`config.mk`:
```
export PLATFORM = asap7
export DESIGN_NAME = inst_queue_ctrl
export DESIGN_NICKNAME = d
export VERILOG_FILES = /design/src/rtl/inst_queue_ctrl.sv
export SDC_FILE = /design/constraint.sdc
export NUM_CORES = 1
export LEC_CHECK = 0
export BUFFER_PORTS_ARGS = -buffer_cell BUFx4_ASAP7_75t_R
export CORE_UTILIZATION = 30
export CORNER = TC
export DETAILED_ROUTE_END_ITERATION = 8
export GPL_TIMING_DRIVEN = 0
export PLACE_DENSITY = 0.52
export SLEW_MARGIN = 25
export SYNTH_ARGS = -nofsm -noshare
export SYNTH_HDL_FRONTEND = slang
export SYNTH_SLANG_ARGS = --single-unit
```
`constraint.sdc`:
```
# times in ps, capacitances in fF
create_clock -name clk -period 640 [get_ports clk]
set_input_delay 64 -clock clk [delete_from_list [all_inputs] [get_ports clk]]
set_output_delay 64 -clock clk [all_outputs]
set_load 2 [all_outputs]
```
`src/rtl/inst_queue_ctrl.sv`:
```
// inst_queue_ctrl: fetch-to-decode instruction queue with mispredict redirect and flush squash
module inst_queue_ctrl #(
    parameter int DEPTH = 8,
    localparam int PTR_W = $clog2(DEPTH)
) (
    input  logic        clk,
    input  logic        resetn,
    input  logic        flush,
    input  logic        if_valid,
    output logic        if_ready,
    input  logic [31:0] if_pc,
    input  logic [31:0] if_inst,
    input  logic        if_pred_taken,
    input  logic [31:0] if_pred_target,
    output logic        id_valid,
    input  logic        id_ready,
    output logic [31:0] id_pc,
    output logic [31:0] id_inst,
    output logic        id_pred_taken,
    output logic [31:0] id_pred_target,
    input  logic        dec_br_mistaken,
    input  logic        dec_br_nop,
    input  logic [31:0] dec_br_target,
    output logic        redirect_valid,
    input  logic        redirect_ready,
    output logic [31:0] redirect_pc
);
    localparam logic [0:0] RUN   = 1'b0;
    localparam logic [0:0] REDIR = 1'b1;
    logic [31:0]      pc_mem     [DEPTH];
    logic [31:0]      inst_mem   [DEPTH];
    logic             taken_mem  [DEPTH];
    logic [31:0]      target_mem [DEPTH];
    logic [0:0]       state_q, state_d;
    logic [PTR_W:0]   count_q, count_d;
    logic [PTR_W-1:0] rd_ptr_q, rd_ptr_d, wr_ptr_q, wr_ptr_d;
    logic             redirect_valid_q, redirect_valid_d;
    logic [31:0]      redirect_pc_q, redirect_pc_d;
    logic             enq, deq, mis;
    assign if_ready       = state_q == RUN && count_q < (PTR_W+1)'(DEPTH);
    assign id_valid       = state_q == RUN && count_q != '0;
    assign enq            = if_valid && if_ready;
    assign deq            = id_valid && id_ready;
    assign mis            = deq && dec_br_mistaken;
    assign id_pc          = pc_mem[rd_ptr_q];
    assign id_inst        = inst_mem[rd_ptr_q];
    assign id_pred_taken  = taken_mem[rd_ptr_q];
    assign id_pred_target = target_mem[rd_ptr_q];
    assign redirect_valid = redirect_valid_q;
    assign redirect_pc    = redirect_pc_q;
    always_comb begin
        state_d          = state_q;
        count_d          = count_q;
        rd_ptr_d         = rd_ptr_q;
        wr_ptr_d         = wr_ptr_q;
        redirect_valid_d = redirect_valid_q;
        redirect_pc_d    = redirect_pc_q;
        if (flush) begin
            state_d          = RUN;
            count_d          = '0;
            rd_ptr_d         = '0;
            wr_ptr_d         = '0;
            redirect_valid_d = 1'b0;
        end else if (state_q == REDIR) begin
            if (redirect_valid_q && redirect_ready) begin
                state_d          = RUN;
                redirect_valid_d = 1'b0;
            end
        end else if (mis) begin
            // the branch itself leaves; everything younger, including this cycle's fetch, is squashed
            state_d          = REDIR;
            count_d          = '0;
            rd_ptr_d         = '0;
            wr_ptr_d         = '0;
            redirect_valid_d = 1'b1;
            redirect_pc_d    = dec_br_nop ? id_pc + 32'd4 : dec_br_target;
        end else begin
            wr_ptr_d = wr_ptr_q + PTR_W'(enq);
            rd_ptr_d = rd_ptr_q + PTR_W'(deq);
            count_d  = count_q + (PTR_W+1)'(enq) - (PTR_W+1)'(deq);
        end
    end
    always_ff @(posedge clk) begin
        if (!resetn) begin
            state_q          <= RUN;
            count_q          <= '0;
            rd_ptr_q         <= '0;
            wr_ptr_q         <= '0;
            redirect_valid_q <= 1'b0;
            redirect_pc_q    <= '0;
        end else begin
            state_q          <= state_d;
            count_q          <= count_d;
            rd_ptr_q         <= rd_ptr_d;
            wr_ptr_q         <= wr_ptr_d;
            redirect_valid_q <= redirect_valid_d;
            redirect_pc_q    <= redirect_pc_d;
        end
    end
    always_ff @(posedge clk) begin
        if (enq && !flush && !mis) begin
            pc_mem[wr_ptr_q]     <= if_pc;
            inst_mem[wr_ptr_q]   <= if_inst;
            taken_mem[wr_ptr_q]  <= if_pred_taken;
            target_mem[wr_ptr_q] <= if_pred_target;
        end
    end
endmodule

```
Yosys cells after proc, flatten, opt, wreduce, memory -nomap -nowiden
Memory sizes are Yosys's and may differ from the RTL's. A register that Yosys moved wholly into a read port is not among the register bits.
Index checks and enable logic that the tools add are counted.
{"block": "totals", "memories": 4, "in_bits": 137, "register_bits": 44, "word_cells": 55, "ram_bits": 776, "out_inout_bits": 132}
{"block": "classes", "eq_ne": 1, "bitwise_logic": 3, "n_reduce_logical": 15, "magnitude_cmp": 1, "mux": 20, "addsub": 5}
{"name": "inst_mem", "words": 8, "width": 32, "read_ports": 1, "rd_ports_with_merged_regs": 1, "wr": 1, "line_no": "31", "source": "logic [31:0] inst_mem [DEPTH];"}
{"name": "pc_mem", "words": 8, "width": 32, "read_ports": 1, "rd_ports_with_merged_regs": 1, "wr": 1, "line_no": "30", "source": "logic [31:0] pc_mem [DEPTH];"}
{"name": "target_mem", "words": 8, "width": 32, "read_ports": 1, "rd_ports_with_merged_regs": 1, "wr": 1, "line_no": "33", "source": "logic [31:0] target_mem [DEPTH];"}
{"name": "taken_mem", "words": 8, "width": 1, "read_ports": 1, "rd_ports_with_merged_regs": 1, "wr": 1, "line_no": "32", "source": "logic taken_mem [DEPTH];"}
{"operator": "adder 32 x 3 -> 32 bit, second input constant", "count": 1}
{"operator": "2-to-1 mux 32 bit", "count": 1}
{"operator": "2-to-1 mux 3 bit", "count": 10}
{"operator": "logical AND 1 bit", "count": 8}
{"operator": "2-to-1 mux 1 bit", "count": 8}
{"operator": "adder 3 x 1 -> 3 bit", "count": 2}
{"operator": "adder 4 x 1 -> 4 bit", "count": 1}
{"operator": "< comparator 4 bit, second input constant", "count": 1}
{"operator": "2-to-1 mux 4 bit", "count": 1}
{"operator": "nonzero test 4 bit", "count": 1}
{"operator": "subtractor 4 x 1 -> 4 bit", "count": 1}
{"operator": "inverter 1 bit", "count": 3}
{"operator": "AND reduction 3 bit", "count": 1}
{"operator": "logical NOT 1 bit", "count": 2}
{"operator": "!= test 2 x 1 -> 1 bit, second input constant", "count": 1}
{"operator": "AND reduction 2 bit", "count": 1}
{"operator": "nonzero test 2 bit", "count": 1}
{"operator": "OR reduction 2 bit", "count": 1}

Longest topological paths before layout
Gate-level depths: netlist (run 1).
{"block": "logic_depth", "depth_word": 8, "ltp_mapped": 13, "depth_no_buf": 10}

Worst setup path after synthesis (run 1)
No wires, ideal clock.
{"block": "synth_timing", "path_kind": "register to output", "start": "reg with a tool-made name", "end": "out id_inst[10]", "required_ps": 576.0, "setup_slack_ps": 187.3, "path_buffers": 8, "stages_incl_launch_ff": 13, "arrival_ps": 388.7, "path_cell_list": "DFFHQNx1 -> BUFx12f -> BUFx6f -> BUFx6f -> BUFx4f -> BUFx3 -> BUFx3 -> BUFx2 -> BUFx3 -> NAND2x1 -> OA211x2 -> OR3x1 -> OA21x2"}
{"item": "end: declaration", "line_no": "18", "source": "output logic [31:0] id_inst,"}

==> results.json, run 1 <==
{
  "regArea_sq_um": 240,
  "yosysUniqueCellTypes": 39,
  "vias": 40031,
  "drive_gt1_share_pct": 28.2,
  "wl_per_cell_microns": 3.09,
  "hold_path.class": "primary input to register",
  "cts_tree": "done",
  "clockBufferDepth": 3,
  "overflow": 0,
  "ios": 269,
  "hold_viol": 0,
  "dieHeight_microns": 44.9,
  "multi_input_area_sq_um": 269,
  "design_area_sq_um": 627,
  "yosysTopAreaCell": "DFFHQNx1",
  "synthTopCellsByCount": "AO21x1 (882), DFFHQNx1 (823), NOR2x1 (793)",
  "htree_levels": 2,
  "synthCells": 4387,
  "drc_errors": 0,
  "worstSetupEndpointType": "output port",
  "rows": 158,
  "tns_ps": 0,
  "synth_seq_cells": 823,
  "fmax_ghz": 1.62,
  "syn_nets": 4525,
  "worstPathArrival_ps": 553,
  "finalCritPeriodShare_pct": 96.4,
  "r2r_slack_ps": 173,
  "ys_warn_count": 1,
  "grt_pass1_wl_microns": 22700,
  "yosys-top-cells-area": "DFFHQNx1 (43%), AO21x1 (14%), NOR2x1 (13%)",
  "clock_latency_ps": 95,
  "layout.nets": 4936,
  "n_fill_cell": 8866,
  "fin_cells": 5233,
  "finalMaxSlewViolations": 0,
  "leakagePower_nw": 617,
  "powerDensity_mw_per_mm2": 6500,
  "place_area_sq_um": 591,
  "areaGrowthSynthToFinish_pct": 13.4,
  "cap_violations": 0,
  "dr_wl_m4_microns": 1220,
  "finalSetupViolCount": 0,
  "wirelength_microns": 16100,
  "yosys_most_used_dff": "DFFHQNx1",
  "firstDrtPassIters": 4,
  "slew_headroom_pct": 57.5,
  "drt_iter0_drc": 787,
  "antenna_left": 0,
  "wl_m3_microns": 7710,
  "vdd_drop_max_uv": 3810,
  "synth_top_area_share_pct": 43.4,
  "clk_pin_slew_ps": 22,
  "outcome": "complete, no violations",
  "syn_area_sq_um": 553,
  "vias_per_cell": 7.65,
  "grt_pass1_vias": 35363,
  "cp_data_required_time_ps": 576,
  "die_w_microns": 44.9,
  "syn_area_per_cell_sq_um": 0.126,
  "synth.most_common_cell": "AO21x1",
  "initial_core_util_pct": 30.2,
  "root_buffer": "BUFx16f",
  "ys_seq_area_share_pct": 43.4,
  "tightest_slew_ps": 136,
  "crit_path_start_kind": "register",
  "critPathKind": "register to output port",
  "clock_sinks": 823,
  "top_layer": "M5",
  "hpwl_microns": 11300,
  "core_area_sq_mm": 0.00183,
  "async_flop_share_pct": 0,
  "skew_ps": 11.3,
  "cp_max_fo": 10,
  "dieArea_sq_mm": 0.00202,
  "grtUsageTotal_pct": 9.29,
  "dp_cells": 5049,
  "m2_length_microns": 6850,
  "cts_buffers": 48,
  "gp_congestion": 0.571,
  "io_buffers": 266,
  "fin_crit_ps": 617,
  "grt_max_degree": 24,
  "diodes": 0
}
placed cells by master (no fill, tap or decap), types with 2 or more instances in the layout:
cell type,Yosys,layout
XOR2x1,4,4
BUFx3,77,84
BUFx4f,4,20
AND4x2,2,2
DFFHQNx1,823,823
OR3x1,101,101
AO33x2,13,13
OAI21x1,78,78
AO221x1,2,2
BUFx10,0,8
NOR2x1,793,793
AND3x1,39,39
AO32x2,2,2
OA21x2,90,90
XNOR2x2,9,9
OR4x1,6,6
AND2x2,36,36
AO21x1,882,882
AND4x1,17,17
OA211x2,301,301
XNOR2x1,5,5
INVx2,3,3
XOR2x2,7,7
BUFx2,261,343
INVx5,0,3
BUFx16f,0,5
AOI211x1,4,4
OR2x2,90,90
BUFx6f,8,15
BUFx24,0,48
INVx1,334,334
NAND2x1,357,357
BUFx12f,7,7
BUFx4,0,266
INVx3,0,4
AO32x1,15,15
AOI21x1,9,9
state kept, by name, indices dropped and copies added, names as in the netlist, named ones only:
signal,cells
redirect_valid,1
state_q,1
taken_mem,8
inst_mem,256
wr_ptr_q,3
count_q,4
target_mem,256
pc_mem,256
redirect_pc,32
rd_ptr_q,3
worst paths after layout:
| path | depth (start not counted) | end | start |
|---|---|---|---|
| worst max-delay path | 12 | id_inst[6] | register |
| worst min-delay path | 2 | inst_mem[5][30]$_DFFE_PP_ | if_inst[30] |
| worst max register to register | 13 | redirect_pc[26]$_SDFFE_PN0P_ | register |
| worst min register to register | 1 | redirect_pc[5]$_SDFFE_PN0P_ | redirect_pc[5]$_SDFFE_PN0P_ |
per-stage QoR:
stage,total power [W],hold WS (ps),worst slack (ps),util [%]
5_1_grt,0.00417,1.17,-0.569,34.3
3_5_place_dp,0.00263,58.5,72.9,32.3
6_report,0.00407,9.28,22.9,34.3
2_1_floorplan,0.00245,56.3,187,-
4_1_cts,0.00409,0.158,0.100,34.2
3_3_place_gp,0.00263,58.4,73.1,32.3
power breakdown:
group | internal [W] | switching, W
Combinational | 0.000431 | 0.000281
Sequential | 0.00176 | 0.000116
Clock | 0.000901 | 0.000579
Total | 0.00310 | 0.000976
worst max-delay path, cell delays in order (launching register included):
cell	delay, ps
DFFHQNx1	64
BUFx12f	29
BUFx6f	28
BUFx6f	29
BUFx4f	28
BUFx2	43
BUFx3	45
BUFx3	43
NAND2x1	12
OA211x2	37
AO21x1	26
OA21x2	27
BUFx4	28
what timing repair did:
item,CTS,global route
gates resized for setup,21,25
setup buffers,1,0
setup endpoints to repair,65,65
endpoints found under the hold margin,574,2
hold buffers,95,1
pin swaps,0,0
kinds of logic (layout without fill, tap and decap cells):
kind of cell | count (synthesis) | count (layout) | synth area share (%)
xor+xnor | 25 | 25 | 0.749
compound gates | 1400 | 1400 | 24.8
buf+inv | 694 | 1144 | 7.97
fa+ha+maj | 1 | 1 | 0.0369
simple gates | 1444 | 1444 | 23.0
flops | 823 | 823 | 43.4
layer usage:
layer | track usage (%) | up-vias
M3 | 19.0 | 1915
M5 | 1.52 | 0
M4 | 1.75 | 237
M6 | 0 | 0
M7 | 0 | -
M1 | - | 15298
M2 | 22.9 | 22581
area by class of cell:
| cell class | instances | area share [%] |
|---|---|---|
| well taps | 396 | 1.84 |
| clock inverters | 11 | 0.281 |
| clock buffers | 78 | 4.11 |
| multi-input cells | 2870 | 42.9 |
| repair buffers | 363 | 5.46 |
| inverters | 337 | 2.36 |
| plain buffers | 355 | 4.80 |
| flip-flops and latches | 823 | 38.3 |
(Power assumes the default switching activity.)
==> run 2: changes to the inputs <==
Settings changed: BUFFER_PORTS_ARGS -buffer_cell BUFx4_ASAP7_75t_R to default, CAP_MARGIN from default to 20, DONT_BUFFER_PORTS from default to 1, PLACE_DENSITY 0.52 to 0.51, SETUP_SLACK_MARGIN from default to 5.0.
==> results.json, run 2 (same netlist as run 1, synthesis figures left out) <==
{
  "antenna_left": 0,
  "finalMaxSlewViolations": 0,
  "dr_wl_m4_microns": 1280,
  "finalSetupViolCount": 0,
  "io_buffers": 0,
  "cp_data_required_time_ps": 576,
  "rows": 158,
  "hpwl_microns": 11300,
  "slew_headroom_pct": 67.1,
  "wl_per_cell_microns": 3.11,
  "powerDensity_mw_per_mm2": 6630,
  "wl_m3_microns": 7660,
  "regArea_sq_um": 240,
  "diodes": 0,
  "leakagePower_nw": 602,
  "finalPower_w": 0.00409,
  "drc_errors": 0,
  "mostFrequentLayoutCells": "AO21x1 (882), DFFHQNx1 (823), NOR2x1 (793)",
  "cts_tree": "done",
  "cp_slowest_cell": "DFFHQNx1",
  "worstSetupEndpointType": "output port",
  "worstPathArrival_ps": 555,
  "tightest_slew_ps": 105,
  "grt_pass1_wl_microns": 22600,
  "finalCritPeriodShare_pct": 96.7,
  "critPathKind": "register to output port",
  "fin_crit_ps": 619,
  "clock_latency_ps": 95,
  "hold_path.class": "primary input to register",
  "skew_ps": 11.4,
  "max_stage_delay_ps": 65,
  "top_regs": "inst_mem (256), pc_mem (256), target_mem (256)",
  "grt_max_degree": 25,
  "worstPathCellList": "BUFx12f -> BUFx6f -> BUFx6f -> BUFx4f -> BUFx3 -> BUFx3 -> BUFx2 -> BUFx2 -> OA211x2 -> OR3x1 -> OA21x2",
  "hold_viol": 0,
  "m2_length_microns": 6870,
  "cp_max_fo": 10,
  "cp_num_buf_inv": 8,
  "clk_pin_slew_ps": 19,
  "cap_violations": 0,
  "multi_input_area_sq_um": 269,
  "vias": 40125,
  "initial_core_util_pct": 30.2,
  "clockBufferDepth": 3,
  "wirelength_microns": 16100,
  "dieArea_sq_mm": 0.00202,
  "grtUsageTotal_pct": 9.28,
  "gp_congestion": 0.562,
  "outcome": "complete, no violations",
  "fin_util_pct": 33.8,
  "fmax_ghz": 1.61,
  "rsz0062_at_grt": "yes",
  "vias_per_cell": 7.73,
  "top_layer": "M5",
  "layout_commonest_cell": "AO21x1",
  "clock_sinks": 823,
  "htree_levels": 2,
  "drt_iter0_drc": 776,
  "vdd_drop_max_uv": 3140,
  "drive_gt1_share_pct": 27.6,
  "cts_buffers": 48,
  "overflow": 0,
  "root_buffer": "BUFx16f",
  "core_area_sq_mm": 0.00183,
  "layout.nets": 4898,
  "die_w_microns": 44.9,
  "crit_family": "buffers and inverters",
  "dieHeight_microns": 44.9,
  "ios": 269,
  "firstDrtPassIters": 4,
  "tns_ps": 0,
  "n_fill_cell": 8715,
  "areaGrowthSynthToFinish_pct": 11.7,
  "grt_pass1_vias": 35358,
  "crit_path_start_kind": "register"
}
==> run 2: cell types whose count changed in the layout (fill, tap and decap cells not counted), moves of 2 or more <==
| cell | change |
|---|---|
| BUFx2 | +227 |
| INVx3 | +2 |
| BUFx6f | -7 |
| BUFx4 | -266 |
| BUFx24 | +4 |
| BUFx3 | +2 |
| BUFx4f | -2 |
==> run 2: per-stage QoR <==
stage	area, sq um	cells	worst slack (ps)	hold slack [ps]
CTS	617	5194	10.9	0.350
global route	617	5194	1.46	5.88
finish	617	5194	20.8	12.8
floorplan	553	4387	187	56.3
detailed placement	564	4783	98.4	58.4
global placement	564	4783	98.1	59.7
==> run 2: timing repair <==
action / CTS / global route
setup buffers: 1 / 0
endpoints found under the hold margin: 804 / 0
hold buffers: 322 / 0
endpoints found under the setup margin: 65 / 60
gates resized for setup: 4 / 22
==> run 2: cell type report <==
type                       count  area share [%]
multi-input combinational   2870            43.5
timing repair buffer         323            3.82
buffer                       357            4.82
clock buffer                  74            4.35
sequential                   823            38.9
inverter                     337            2.39
clock inverter                14           0.380
tap                          396            1.87
==> run 2: layer usage <==
layer	GRT usage, %	vias to the layer above
M1	-	15219
M2	22.8	22683
M3	18.8	2005
M4	2.09	218
M5	1.39	0
M6	0	0
M7	0	-
==> run 2: path summary, 6_finish.rpt <==
check                           depth (start not counted)  slack (ps)                      endpoint                        start
worst max register to register                         12         163        pc_mem[0][5]$_DFFE_PP_      count_q[2]$_SDFFE_PP0N_
worst min-delay path                                    3          13  redirect_pc[14]$_SDFFE_PN0P_            dec_br_target[14]
worst max-delay path                                   11          21                   id_inst[23]                     register
worst min register to register                          1          62   redirect_pc[7]$_SDFFE_PN0P_  redirect_pc[7]$_SDFFE_PN0P_
==> run 2: worst register-to-register path: cells and delay by family, from the launching register on <==
kind,cells,stage delay (ps)
compound gates,1,24
buf+inv,4,137
flops,1,72
simple gates,7,236
==> run 2: power breakdown <==
| group | internal [W] | switching, W | leakage (nW) | total [W] |
|---|---|---|---|---|
| combinational | 0.000382 | 0.000279 | 377 | 0.000661 |
| clock | 0.000953 | 0.000597 | 45.3 | 0.00155 |
| sequential | 0.00176 | 0.000115 | 179 | 0.00188 |
| total | 0.00310 | 0.000991 | 602 | 0.00409 |
==> run 3: changes to the inputs <==
Settings changed: PLACE_DENSITY 0.51 to 0.53.
Clock period 640 ps to 520 ps, I/O delays scaled along.
==> results.json, run 3 (same netlist as run 1, synthesis figures left out) <==
{
  "hold_path.class": "primary input to register",
  "r2r_slack_ps": 39,
  "drt_iter0_drc": 779,
  "ff2ff_path_depth": 11,
  "finalPower_w": 0.00491,
  "finalCritPeriodShare_pct": 95.6,
  "gp_congestion": 0.565,
  "core_area_sq_mm": 0.00183,
  "mostFrequentLayoutCells": "AO21x1 (882), DFFHQNx1 (823), NOR2x1 (793)",
  "top_regs": "inst_mem (256), pc_mem (256), target_mem (256)",
  "worstPathArrival_ps": 445,
  "cts_tree": "done",
  "slew_headroom_pct": 66.4,
  "io_buffers": 0,
  "cp_slowest_cell": "DFFHQNx1",
  "drive_gt1_share_pct": 29.6,
  "powerDensity_mw_per_mm2": 7840,
  "firstDrtPassIters": 4,
  "crit_path_start_kind": "register",
  "initial_core_util_pct": 30.2,
  "max_stage_delay_ps": 50,
  "layout_commonest_cell": "AO21x1",
  "antenna_left": 0,
  "leakagePower_nw": 614,
  "grt_pass1_vias": 35957,
  "cp_max_fo": 10,
  "hpwl_microns": 11200,
  "overflow": 0,
  "clk_pin_slew_ps": 17,
  "fmax_ghz": 2.01,
  "grtUsageTotal_pct": 9.28,
  "vias": 40602,
  "hp-start": "if_pred_target[31]",
  "areaGrowthSynthToFinish_pct": 13.3,
  "layout.nets": 5034,
  "clock_latency_ps": 96,
  "htree_levels": 2,
  "rows": 158,
  "tightest_slew_ps": 107,
  "fin_crit_ps": 497,
  "dieArea_sq_mm": 0.00202,
  "diodes": 0,
  "cap_violations": 0,
  "critPathKind": "register to output port",
  "dieHeight_microns": 44.9,
  "wl_per_cell_microns": 3.03,
  "worstPathCellList": "BUFx3 -> BUFx3 -> BUFx3 -> BUFx3 -> BUFx3 -> BUFx2 -> AO21x1 -> OA21x2",
  "vias_per_cell": 7.62,
  "outcome": "complete, no violations",
  "clock_sinks": 823,
  "min_path_cells": 3,
  "rsz0062_at_grt": "no",
  "cpMostUsedCell": "BUFx3",
  "root_buffer": "BUFx16f",
  "design_area_sq_um": 626,
  "n_fill_cell": 8743,
  "grt_max_degree": 38,
  "reg2reg_from": "count_q[2]$_SDFFE_PP0N_",
  "finalMaxSlewViolations": 0,
  "worstHoldEndpoint": "target_mem[6][31]$_DFFE_PP_",
  "hold_viol": 0,
  "ios": 269,
  "place_area_sq_um": 564,
  "grt_pass1_wl_microns": 22800,
  "cp_data_required_time_ps": 468,
  "finalSetupViolCount": 0,
  "clockBufferDepth": 3,
  "cts_buffers": 47,
  "worst_hold_slack_ps": 11.5,
  "die_w_microns": 44.9,
  "vdd_drop_max_uv": 4960,
  "worstSetupEndpointType": "output port",
  "wirelength_microns": 16200,
  "reg2reg_to": "target_mem[3][25]$_DFFE_PP_",
  "drc_errors": 0,
  "skew_ps": 13.7
}
## run 3: cell count changes in the layout (fill, tap and decap cells not counted), moves of 7 or more
cell,delta
BUFx2,+117
BUFx24,-7
BUFx3,+8
BUFx6f,+9
## run 3: power breakdown
group | internal (W) | total, W | switching [W]
Combinational | 0.000480 | 0.000829 | 0.000349
Clock | 0.00106 | 0.00177 | 0.000706
Sequential | 0.00217 | 0.00231 | 0.000142
Total | 0.00371 | 0.00491 | 0.00120
## run 3: critical path: cells and delay by family, from the launching register on
family,cells,cell delay (ps)
compound gates,2,61
buf+inv,6,226
flops,1,50
## run 3: worst max path at each step
| stage | start | end | slack [ps] |
|---|---|---|---|
| CTS | register | id_inst[23] | 7 |
| floorplan | register | id_inst[10] | 79 |
| finish | register | id_pred_target[1] | 23 |
| global placement | register | id_inst[23] | -12 |
| detailed placement | register | id_inst[23] | -12 |
| global route | register | id_pred_target[2] | 5 |
## run 3: routing by layer
layer	wire length, microns	GRT usage [%]
M4	1390	2.31
M2	6760	22.5
M6	1	0
M7	0	0
M5	290	1.26
M3	7720	19.0
## run 3: what timing repair did
item                                   CTS  global route
resized for setup                       87             5
setup endpoints to repair               67            27
setup buffers                            1             1
hold buffers                           463             0
cloned                                   0             1
pin swaps                                0             0
endpoints found under the hold margin  821             0
## run 3: area by class of cell
cell class / count / area (sq um) / area share, %
clock inverter: 9 / 1.65 / 0.263
sequential: 823 / 240 / 38.3
tap: 396 / 11.5 / 1.84
timing repair buffer: 466 / 34.0 / 5.43
buffer: 351 / 31.0 / 4.94
inverter: 337 / 14.8 / 2.36
multi-input combinational: 2870 / 269 / 42.9
clock buffer: 75 / 24.7 / 3.95
## run 3: metrics by stage
step / std cells / setup slack, ps / setup TNS [ps] / utilization (%)
final: 5327 / 23.0 / 0 / 34.2
after global routing: 5327 / 5.35 / 0 / 34.2
after CTS: 5325 / 6.82 / 0 / 34.2
after detailed placement: 4783 / -12.5 / -146 / 30.8
after global placement: 4783 / -12.4 / -125 / 30.8
after floorplan: 4387 / 79.3 / 0 / -
